File: src/rtl/fetch_unit_pkg.sv
// -----------------------------------------------------------------------------
// fetch_unit_pkg
//   Shared types for the instruction fetch stage: bus request/response
//   structs, the fetch->decode payload, the fetch FSM state encoding and the
//   reset PC. Also small PC helpers used by fetch_unit.
// -----------------------------------------------------------------------------
package fetch_unit_pkg;

  typedef logic [63:0] addr_t;

  // Boot address; feeds the PC_RESET parameter of fetch_unit.
  localparam addr_t PCINIT = 64'h8000_0000;
  localparam int unsigned INSTR_BYTES = 4;

  typedef struct packed {
    logic  valid;
    addr_t addr;
  } ibus_req_t;

  typedef struct packed {
    logic        addr_ok;
    logic        data_ok;
    logic [31:0] data;
  } ibus_resp_t;

  typedef struct packed {
    logic [31:0] raw_instr;
    addr_t       pc;
    logic        valid;
  } fetch_data_t;

  typedef enum logic [1:0] {
    REQ     = 2'd0,
    HOLD    = 2'd1,
    DISCARD = 2'd2
  } fetch_state_t;

  // Sequential PC; plain 64-bit wrap-around.
  function automatic addr_t pc_next(input addr_t pc);
    return pc + addr_t'(INSTR_BYTES);
  endfunction

  // Instructions are word aligned: the low two bits are always dropped.
  function automatic addr_t align_word(input addr_t a);
    return {a[63:2], 2'b00};
  endfunction

endpackage

File: src/rtl/fetch_unit_hold_buf.sv
// -----------------------------------------------------------------------------
// fetch_hold_buf
//   One-entry {instr, pc} buffer. Catches a fetched word that arrives while
//   decode is stalled so the bus request can retire.
// Ports
//   clk      in   core clock
//   reset    in   synchronous, active-high; empties the buffer
//   load_i   in   capture instr_i/pc_i and mark valid
//   clear_i  in   empty the buffer (wins over load_i)
//   instr_i  in   32-bit instruction word
//   pc_i     in   address of instr_i
//   valid_o  out  buffer holds an instruction
//   instr_o  out  buffered instruction
//   pc_o     out  buffered pc
// -----------------------------------------------------------------------------
module fetch_hold_buf
  import fetch_unit_pkg::*;
(
  input  logic        clk,
  input  logic        reset,
  input  logic        load_i,
  input  logic        clear_i,
  input  logic [31:0] instr_i,
  input  addr_t       pc_i,
  output logic        valid_o,
  output logic [31:0] instr_o,
  output addr_t       pc_o
);

  logic        valid_q;
  logic [31:0] instr_q;
  addr_t       pc_q;

  always_ff @(posedge clk) begin
    if (reset) begin
      valid_q <= 1'b0;
      instr_q <= '0;
      pc_q    <= '0;
    end else if (clear_i) begin
      valid_q <= 1'b0;
    end else if (load_i) begin
      valid_q <= 1'b1;
      instr_q <= instr_i;
      pc_q    <= pc_i;
    end
  end

  assign valid_o = valid_q;
  assign instr_o = instr_q;
  assign pc_o    = pc_q;

endmodule

File: src/rtl/fetch_unit.sv
// -----------------------------------------------------------------------------
// fetch_unit
//   Instruction fetch stage. Owns the PC, issues one word fetch at a time on
//   the instruction bus and presents a registered {raw_instr, pc, valid} to
//   decode. Honours the decode stall and the execute redirect.
// Parameters
//   PC_RESET        PC loaded on reset (default PCINIT)
// Ports
//   clk             in   core clock
//   reset           in   synchronous, active-high
//   ireq            out  {valid, addr} fetch request
//   iresp           in   {addr_ok, data_ok, data} fetch response (addr_ok unused)
//   stall           in   decode cannot accept; dataF holds
//   redirect_valid  in   flush and restart at redirect_pc
//   redirect_pc     in   new PC, low two bits ignored
//   dataF           out  registered fetch payload to decode
//   fetch_cnt       out  instructions accepted by decode   (FETCH_PERF_CNT_EN)
//   wait_cnt        out  cycles spent waiting for data_ok  (FETCH_PERF_CNT_EN)
// Build option
//   FETCH_PERF_CNT_EN  adds the two 64-bit performance counters.
// -----------------------------------------------------------------------------
module fetch_unit
  import fetch_unit_pkg::*;
#(
  parameter addr_t PC_RESET = PCINIT
) (
  input  logic        clk,
  input  logic        reset,
  output ibus_req_t   ireq,
  input  ibus_resp_t  iresp,
  input  logic        stall,
  input  logic        redirect_valid,
  input  addr_t       redirect_pc,
  output fetch_data_t dataF
`ifdef FETCH_PERF_CNT_EN
  ,
  output logic [63:0] fetch_cnt,
  output logic [63:0] wait_cnt
`endif
);

  fetch_state_t state_q;
  addr_t        pc_q;
  addr_t        req_addr_q;  // address still on the bus while discarding
  fetch_data_t  dataF_q;

  logic         hold_load;
  logic         hold_clear;
  logic         hold_valid;
  logic [31:0]  hold_instr;
  addr_t        hold_pc;
  addr_t        redirect_target;

  logic         unused_addr_ok;
  assign unused_addr_ok = iresp.addr_ok;

  assign redirect_target = align_word(redirect_pc);

  // Request is a pure function of state so valid/addr cannot change until
  // data_ok retires it; reset gates valid off in the same cycle.
  assign ireq.valid = !reset && (state_q != HOLD);
  assign ireq.addr  = (state_q == DISCARD) ? req_addr_q : pc_q;

  always_comb begin
    hold_load  = 1'b0;
    hold_clear = 1'b0;
    if (!reset) begin
      hold_load  = !redirect_valid && (state_q == REQ) && iresp.data_ok && stall;
      hold_clear = redirect_valid || ((state_q == HOLD) && !stall);
    end
  end

  fetch_hold_buf u_hold_buf (
    .clk     (clk),
    .reset   (reset),
    .load_i  (hold_load),
    .clear_i (hold_clear),
    .instr_i (iresp.data),
    .pc_i    (pc_q),
    .valid_o (hold_valid),
    .instr_o (hold_instr),
    .pc_o    (hold_pc)
  );

  always_ff @(posedge clk) begin
    if (reset) begin
      state_q    <= REQ;
      pc_q       <= PC_RESET;
      req_addr_q <= PC_RESET;
      dataF_q    <= '0;
    end else if (redirect_valid) begin
      // Flush wins over stall: decode gets a bubble regardless.
      dataF_q <= '0;
      pc_q    <= redirect_target;
      case (state_q)
        REQ: begin
          if (!iresp.data_ok) begin
            // Outstanding request must still complete; remember its address.
            state_q    <= DISCARD;
            req_addr_q <= pc_q;
          end
        end
        HOLD:    state_q <= REQ;
        // A response landing together with the redirect still retires the
        // stale request, otherwise DISCARD would wait forever.
        DISCARD: if (iresp.data_ok) state_q <= REQ;
        default: state_q <= REQ;
      endcase
    end else begin
      case (state_q)
        REQ: begin
          if (iresp.data_ok) begin
            pc_q <= pc_next(pc_q);
            if (stall) begin
              state_q <= HOLD;
            end else begin
              dataF_q <= '{raw_instr: iresp.data, pc: pc_q, valid: 1'b1};
            end
          end else if (!stall) begin
            dataF_q.valid <= 1'b0;
          end
        end
        HOLD: begin
          if (!stall) begin
            dataF_q <= '{raw_instr: hold_instr, pc: hold_pc, valid: hold_valid};
            state_q <= REQ;
          end
        end
        DISCARD: begin
          if (!stall) dataF_q.valid <= 1'b0;
          if (iresp.data_ok) state_q <= REQ;
        end
        default: state_q <= REQ;
      endcase
    end
  end

  assign dataF = dataF_q;

`ifdef FETCH_PERF_CNT_EN
  logic [63:0] fetch_cnt_q;
  logic [63:0] wait_cnt_q;

  always_ff @(posedge clk) begin
    if (reset) begin
      fetch_cnt_q <= '0;
      wait_cnt_q  <= '0;
    end else begin
      if (dataF_q.valid && !stall) fetch_cnt_q <= fetch_cnt_q + 64'd1;
      if (ireq.valid && !iresp.data_ok) wait_cnt_q <= wait_cnt_q + 64'd1;
    end
  end

  assign fetch_cnt = fetch_cnt_q;
  assign wait_cnt  = wait_cnt_q;
`endif

endmodule

File: config.mk
export PLATFORM = ihp-sg13g2
export DESIGN_NAME = fetch_unit
export DESIGN_NICKNAME = d
export VERILOG_FILES = /design/src/rtl/fetch_unit_pkg.sv /design/src/rtl/fetch_unit_hold_buf.sv /design/src/rtl/fetch_unit.sv
export SDC_FILE = /design/constraint.sdc
export NUM_CORES = 1
export LEC_CHECK = 0
export BUFFER_PORTS_ARGS = -buffer_cell sg13g2_buf_2
export CORE_UTILIZATION = 25
export DETAILED_ROUTE_END_ITERATION = 8
export PLACE_DENSITY = 0.5
export SETUP_SLACK_MARGIN = 0.5
export SLEW_MARGIN = 20
export SYNTH_ARGS = -nofsm -noshare
export SYNTH_HDL_FRONTEND = slang
export SYNTH_HIERARCHICAL = 1
export SYNTH_SLANG_ARGS = --single-unit
File: constraint.sdc
create_clock -name clk -period 3.2 [get_ports clk]
set_input_delay 0.64 -clock clk [delete_from_list [all_inputs] [get_ports clk]]
set_output_delay 0.64 -clock clk [all_outputs]
set_load 0.005 [all_outputs]
; Word-level counts from Yosys, hierarchy flattened
; Cells that the tools add are included.
[totals]
register_bits = 324
rom_bits = 0
wordCells = 68
latchBits = 0
output_inout_bits = 162
ramBits = 0
mem_count = 0
[classes]
add_sub_neg = 1
n_bitwise = 2
div_mod_pow = 0
shift = 0
reduce_logical = 23
mux = 21
order_cmp = 0
eq_ne = 11
n_mul = 0
[op_table]
columns = operator, n
row1 = two-way mux 64 bit, 4
row2 = two-way mux 97 bit, 2
row3 = one-hot mux 96 bit (2 select lines), 1
row4 = two-way mux 96 bit, 1
row5 = "adder 64 x 3 -> 64 bit, second input constant", 1
row6 = "!= test 3 bit, second input constant", 5
row7 = two-way mux 2 bit, 6
row8 = AND reduction 4 bit, 2
row9 = "!= test 2 bit, second input constant", 3
row10 = one-hot mux 2 bit (3 select lines), 1
row11 = AND reduction 2 bit, 3
row12 = AND reduction 3 bit, 2
row13 = nonzero test 2 bit, 3
row14 = logical AND 1 bit, 5
row15 = two-way mux 1 bit, 4
row16 = one-hot mux 2 bit (2 select lines), 1
row17 = OR reduction 2 bit, 2
row18 = zero test 1 bit, 3
row19 = one-hot mux 1 bit (3 select lines), 1
row20 = nonzero test 3 bit, 1
row21 = "== test 2 x 1 -> 1 bit, second input constant", 1
row22 = "== test 2 bit, second input constant", 1
row23 = zero test 2 bit, 1
row24 = "!= test 2 x 1 -> 1 bit, second input constant", 1
row25 = other kinds (2), 3

; Depth between registers and ports, before layout
[depth]
depth_word = 6
ltp_mapped = 12
mapped_depth_nobuf = 6

; Cells and area by module
; The synthesis kept the hierarchy.
[modules_own_cells]
columns = module, instances, area_each_um2, cells_per_inst, seq_area_each_um2
row1 = fetch_unit, 1, 22870.5, 1402, 10924.5
row2 = fetch_hold_buf, 1, 8890.6, 422, 4751.9

; Worst setup path after synthesis
; No wires, ideal clock.
[synth_path]
kind = in2reg
from = in iresp[32] in the netlist's numbering
to = reg pc_q[53]
setup_slack_ns = 1.401
required_time_ns = 3.080
arrival_time_ns = 1.679
path_stages = 9
n_path_buf = 3
setup_ns = 0.120
cell_sequence = nand2b_1 buf_4 or3_1 buf_1 or4_1 buf_4 nor4_2 or3_1 and4_1
[synth_via]
elab_chain_cells = 2
[synth_rtl]
columns = element, line_no
row1 = "start, declared", fetch_unit.sv:30  ; input ibus_resp_t iresp,
row2 = nonzero test 2 bit (no source line), --
row3 = AND reduction 2 bit (no source line), --
row4 = "end signal, assigned", fetch_unit.sv:94  ; pc_q <= redirect_target;
row5 = "end signal, assigned", fetch_unit.sv:113  ; pc_q <= pc_next(pc_q);
row6 = "end, declared", fetch_unit.sv:43  ; addr_t pc_q;
; No other way between the ends.
; A chain may end at the register's enable or synchronous reset.

==> impl_results.html <==
<table>
<tr><th>Metric</th><th>Value</th></tr>
<tr><th colspan="2">Clock network</th></tr>
<tr><td>Post_cts resized</td><td>0</td></tr>
<tr><td>Clk buf depth</td><td>3</td></tr>
<tr><td>H-tree levels</td><td>3</td></tr>
<tr><td>Source-to-sink clock delay at the later pin of the worst-skew pair</td><td>0.28 ns</td></tr>
<tr><td>Number of setup buffers added after CTS</td><td>0</td></tr>
<tr><td>Cell at the root of the clock tree</td><td>buf_16</td></tr>
<tr><td>Clock tree from TritonCTS</td><td>built</td></tr>
<tr><td>Sinks on Clock Net</td><td>320</td></tr>
<tr><td>Number of hold buffers added after cts</td><td>0</td></tr>
<tr><td>Number of buffers inserted during clock tree synthesis</td><td>49</td></tr>
<tr><td>Clock slew at reported path FFs</td><td>0.03 ns</td></tr>
<tr><th colspan="2">Timing</th></tr>
<tr><td>Final worst-path cycle share</td><td>73.0%</td></tr>
<tr><td>Tightest slew margin relative to the limit</td><td>78.0%</td></tr>
<tr><td>Number of pins exceeding their max-slew limit in the final report</td><td>0</td></tr>
<tr><td>F_max</td><td>0.428 GHz</td></tr>
<tr><td>Number of max-fanout violations in the final report</td><td>0</td></tr>
<tr><td>Setup repair after global routing missed its margin</td><td>false</td></tr>
<tr><td>Actual transition at the worst max-transition pin</td><td>0.552 ns</td></tr>
<tr><td>Tmin final</td><td>2.33 ns</td></tr>
<tr><td>Number of endpoints failing setup at the final stage</td><td>0</td></tr>
<tr><td>Summed negative setup slack over all endpoints</td><td>0 ns</td></tr>
<tr><td>Final count of hold timing violations</td><td>0</td></tr>
<tr><td>Maximum clock skew at final layout</td><td>0.00827 ns</td></tr>
<tr><th colspan="2">Yosys</th></tr>
<tr><td>Sequential area share after synthesis</td><td>49.4%</td></tr>
<tr><td>Post-Synthesis Mean Instance Area</td><td>17.4 µm²</td></tr>
<tr><td>Distinct cell type count after synthesis</td><td>36</td></tr>
<tr><td>Warnings from Yosys</td><td>4</td></tr>
<tr><td>Gate count after technology mapping</td><td>1,824</td></tr>
<tr><td>Top cell type's share of synthesized area</td><td>49.4%</td></tr>
<tr><td>Top post-synthesis cells by area</td><td>dfrbpq_1 (49%), mux2_1 (13%), nor2b_1 (5.7%)</td></tr>
<tr><td>Total standard cell area after synthesis</td><td>31,800 µm²</td></tr>
<tr><td>Area leader, netlist</td><td>dfrbpq_1</td></tr>
<tr><td>Synthesis-stage register bit count</td><td>320</td></tr>
<tr><td>Post-synth top flop</td><td>dfrbpq_1</td></tr>
<tr><th colspan="2">Power and ir drop</th></tr>
<tr><td>NetSw</td><td>1750 µW</td></tr>
<tr><td>Comb pwr share</td><td>7.1%</td></tr>
<tr><td>Leakage power</td><td>5.61 µW</td></tr>
<tr><td>Portion of total power attributed to sequential cells</td><td>57.3%</td></tr>
<tr><td>Switching fraction of total power</td><td>17.7%</td></tr>
<tr><td>Power per Cell Area</td><td>259 nW/µm²</td></tr>
<tr><td>Pint</td><td>8100 µW</td></tr>
<tr><td>Share of power burned in the clock network</td><td>35.6%</td></tr>
<tr><td>Worst VDD drop</td><td>5.86 mV</td></tr>
<tr><th colspan="2">Worst hold path</th></tr>
<tr><td>Worst hold path startpoint</td><td>dataF[2]$_SDFFE_PP0P_</td></tr>
<tr><td>Path category of the worst min-delay check</td><td>register to register</td></tr>
<tr><td>Hold worst-path end</td><td>dataF[2]$_SDFFE_PP0P_</td></tr>
<tr><td>Cells on Worst Hold Path</td><td>2</td></tr>
<tr><th colspan="2">Layout</th></tr>
<tr><td>Share of layout cells above drive strength 1</td><td>14.1%</td></tr>
<tr><td>Number of cells in the finished layout apart from fillers</td><td>2,461</td></tr>
<tr><td>Diodes inserted</td><td>0</td></tr>
<tr><td>Net count reported at finish</td><td>2,565</td></tr>
<tr><td>Synthesis-to-finish area growth</td><td>19.6%</td></tr>
<tr><td>Total area of multi-input combinational cells</td><td>13,900 µm²</td></tr>
<tr><td>Fill cell instance count of the final layout</td><td>8,376</td></tr>
<tr><td>Top library cells by usage in the layout, fill and taps aside</td><td>dfrbpq_1 (320), tiehi (320), buf_2 (271)</td></tr>
<tr><td>Register Area</td><td>15,700 µm²</td></tr>
<tr><th colspan="2">Critical path</th></tr>
<tr><td>Crit start category</td><td>register</td></tr>
<tr><td>Reg-to-reg endpoint</td><td>dataF[68]$_SDFFE_PP0P_</td></tr>
<tr><td>Req. time, crit path</td><td>2.56 ns</td></tr>
<tr><td>Reg-to-reg slack, setup</td><td>1.13 ns</td></tr>
<tr><td>Crit path arrival time</td><td>1.69 ns</td></tr>
<tr><td>Reg2Reg Depth</td><td>9</td></tr>
<tr><td>Nature of the critical path endpoint</td><td>output pin</td></tr>
<tr><td>Launching point of the worst reg2reg path</td><td>state_q[0]$_SDFFE_PP0P_</td></tr>
<tr><td>Critical path start-end classification</td><td>register to output pin</td></tr>
<tr><td>Crit-path max FO</td><td>8</td></tr>
<tr><th colspan="2">Outcome</th></tr>
<tr><td>Status</td><td>finished clean</td></tr>
<tr><th colspan="2">Floorplanning</th></tr>
<tr><td>Initial core utilization</td><td>25.4%</td></tr>
<tr><td>Total number of placement rows</td><td>93</td></tr>
<tr><td>Tap cell instance count</td><td>0</td></tr>
<tr><td>Number of ports placed on the die boundary</td><td>264</td></tr>
<tr><td>Die Y</td><td>391 µm</td></tr>
<tr><td>Total Die Area</td><td>153,000 µm²</td></tr>
<tr><td>Die Span X</td><td>391 µm</td></tr>
<tr><td>Core area</td><td>125,000 µm²</td></tr>
<tr><th colspan="2">Global route</th></tr>
<tr><td>Overflow left after global routing</td><td>0</td></tr>
<tr><td>Wire length of the first global-routing pass</td><td>114,000 µm</td></tr>
<tr><td>Via count of the first global-routing pass</td><td>14,800</td></tr>
<tr><td>Initial antenna violation count</td><td>2</td></tr>
<tr><td>Largest net degree at the start of global routing</td><td>9</td></tr>
<tr><td>Total routing resource utilization after global routing</td><td>6.53%</td></tr>
<tr><th colspan="2">Drt</th></tr>
<tr><td>Wl on Metal2</td><td>38,400 µm</td></tr>
<tr><td>Via density per instance</td><td>5.49</td></tr>
<tr><td>Wire length per cell</td><td>31.6 µm</td></tr>
<tr><td>Routed Wire Length</td><td>77,700 µm</td></tr>
<tr><td>Metal3 routed WL</td><td>38,700 µm</td></tr>
<tr><td>Violation count after the first detailed-routing iteration</td><td>559</td></tr>
<tr><td>Number of iterations in the first detailed-routing pass</td><td>4</td></tr>
<tr><td>DRC viols</td><td>0</td></tr>
<tr><td>Detailed-route via count</td><td>13,500</td></tr>
<tr><td>Antenna Violating Nets Remaining</td><td>0</td></tr>
<tr><td>Amount of wire on Metal4 after detailed routing</td><td>592 µm</td></tr>
<tr><th colspan="2">Placed design</th></tr>
<tr><td>Final GP Congestion</td><td>0.518</td></tr>
<tr><td>Placed Cells</td><td>2,412</td></tr>
<tr><td>DP Wirelength</td><td>61,600 µm</td></tr>
<tr><td>IO Port Bufs</td><td>258</td></tr>
<tr><th colspan="2">Job</th></tr>
<tr><td>MaxCap Viol Count</td><td>0</td></tr>
</table>
## metal layers
layer | vias to the layer above | share of wire (%) | track usage [%]
Metal1 | 7272 | - | -
Metal2 | 6138 | 49 | 14.5
Metal5 | - | 0.027 | 0
Metal3 | 93 | 50 | 11.8
Metal4 | 4 | 0.76 | 0.0191
## layout make-up
type / instances / share of cell area, %
sequential: 320 / 41.3
clock buffer: 49 / 5.85
multi-input combinational: 1302 / 36.5
tie: 324 / 6.19
inverter: 9 / 0.129
timing repair buffer: 457 / 10.1
## Yosys cell counts (all sizes together) (9+ instances only)
cell type  number
nor2          229
xor2           26
and4           11
buf           190
nand4          24
nor4           19
nand2         188
a21oi         109
mux2          241
nand3          27
and2           15
inv             9
xnor2          20
o21ai          44
nor3          118
nand2b          9
dfrbpq        320
nor2b         199
## state kept, by name (all words and copies together), names as in the netlist
| signal | count |
|---|---|
| pc_q | 62 |
| u_hold_buf/valid_o | 1 |
| u_hold_buf/pc_o | 64 |
| dataF | 97 |
| req_addr_q | 62 |
| u_hold_buf/instr_o | 32 |
| state_q | 2 |
## worst max-delay path by stage
stage / end / from / depth (start not counted) / slack [ns]
after CTS: ireq[47] / state_q[1]$_SDFFE_PP0P_ / 5 / 0.56
after global routing: ireq[47] / state_q[1]$_SDFFE_PP0P_ / 5 / 0.66
final: ireq[47] / state_q[1]$_SDFFE_PP0P_ / 5 / 0.87
after detailed placement: u_hold_buf/pc_o[7]$_SDFFE_PP0P_ / reset / 8 / 0.55
after global placement: u_hold_buf/pc_o[12]$_SDFFE_PP0P_ / reset / 8 / 0.61
after floorplan: pc_q[53]$_SDFFE_PP0P_ / iresp[32] / 9 / 1.40
## cells by family after synthesis
| kind of cell | after synthesis | synth area share, % |
|---|---|---|
| AOI/OAI and AO/OA | 158 | 4.64 |
| muxes | 241 | 13.8 |
| DFF | 320 | 49.4 |
| and+or+nand+nor | 857 | 23.1 |
| buffers and inverters | 199 | 6.94 |
| xor gates and xnor gates | 46 | 2.10 |
| other | 3 | 0.0686 |
## critical path: stages (launching register included)
cell	delay, ns
dfrbpq_1	0.26
nor2b_2	0.31
buf_2	0.25
buf_1	0.26
mux2_1	0.23
buf_2	0.09
## power by group through the flow
stage                     logic, µW  registers, µW  clock network, µW
after global routing            791           5660               3720
after detailed placement        708           5690                  0
after floorplan                 488           5640                  0
after CTS                       712           5650               3560
final                           701           5650               3500
after global placement          704           5690                  0
## metrics by stage
stage               instance area [µm²]  utilization [%]  setup slack [ns]  total power [µW]  hold WS, ns
floorplan                         34100                -              1.40              6130        0.278
global route                      38000             30.3             0.661             10200        0.308
finish                            38000             30.3             0.865              9850        0.292
global placement                  35800             28.6             0.608              6390        0.283
CTS                               38000             30.3             0.557              9920        0.298
detailed placement                35800             28.6             0.551              6400        0.289
Power figures use the tool's default switching activity.
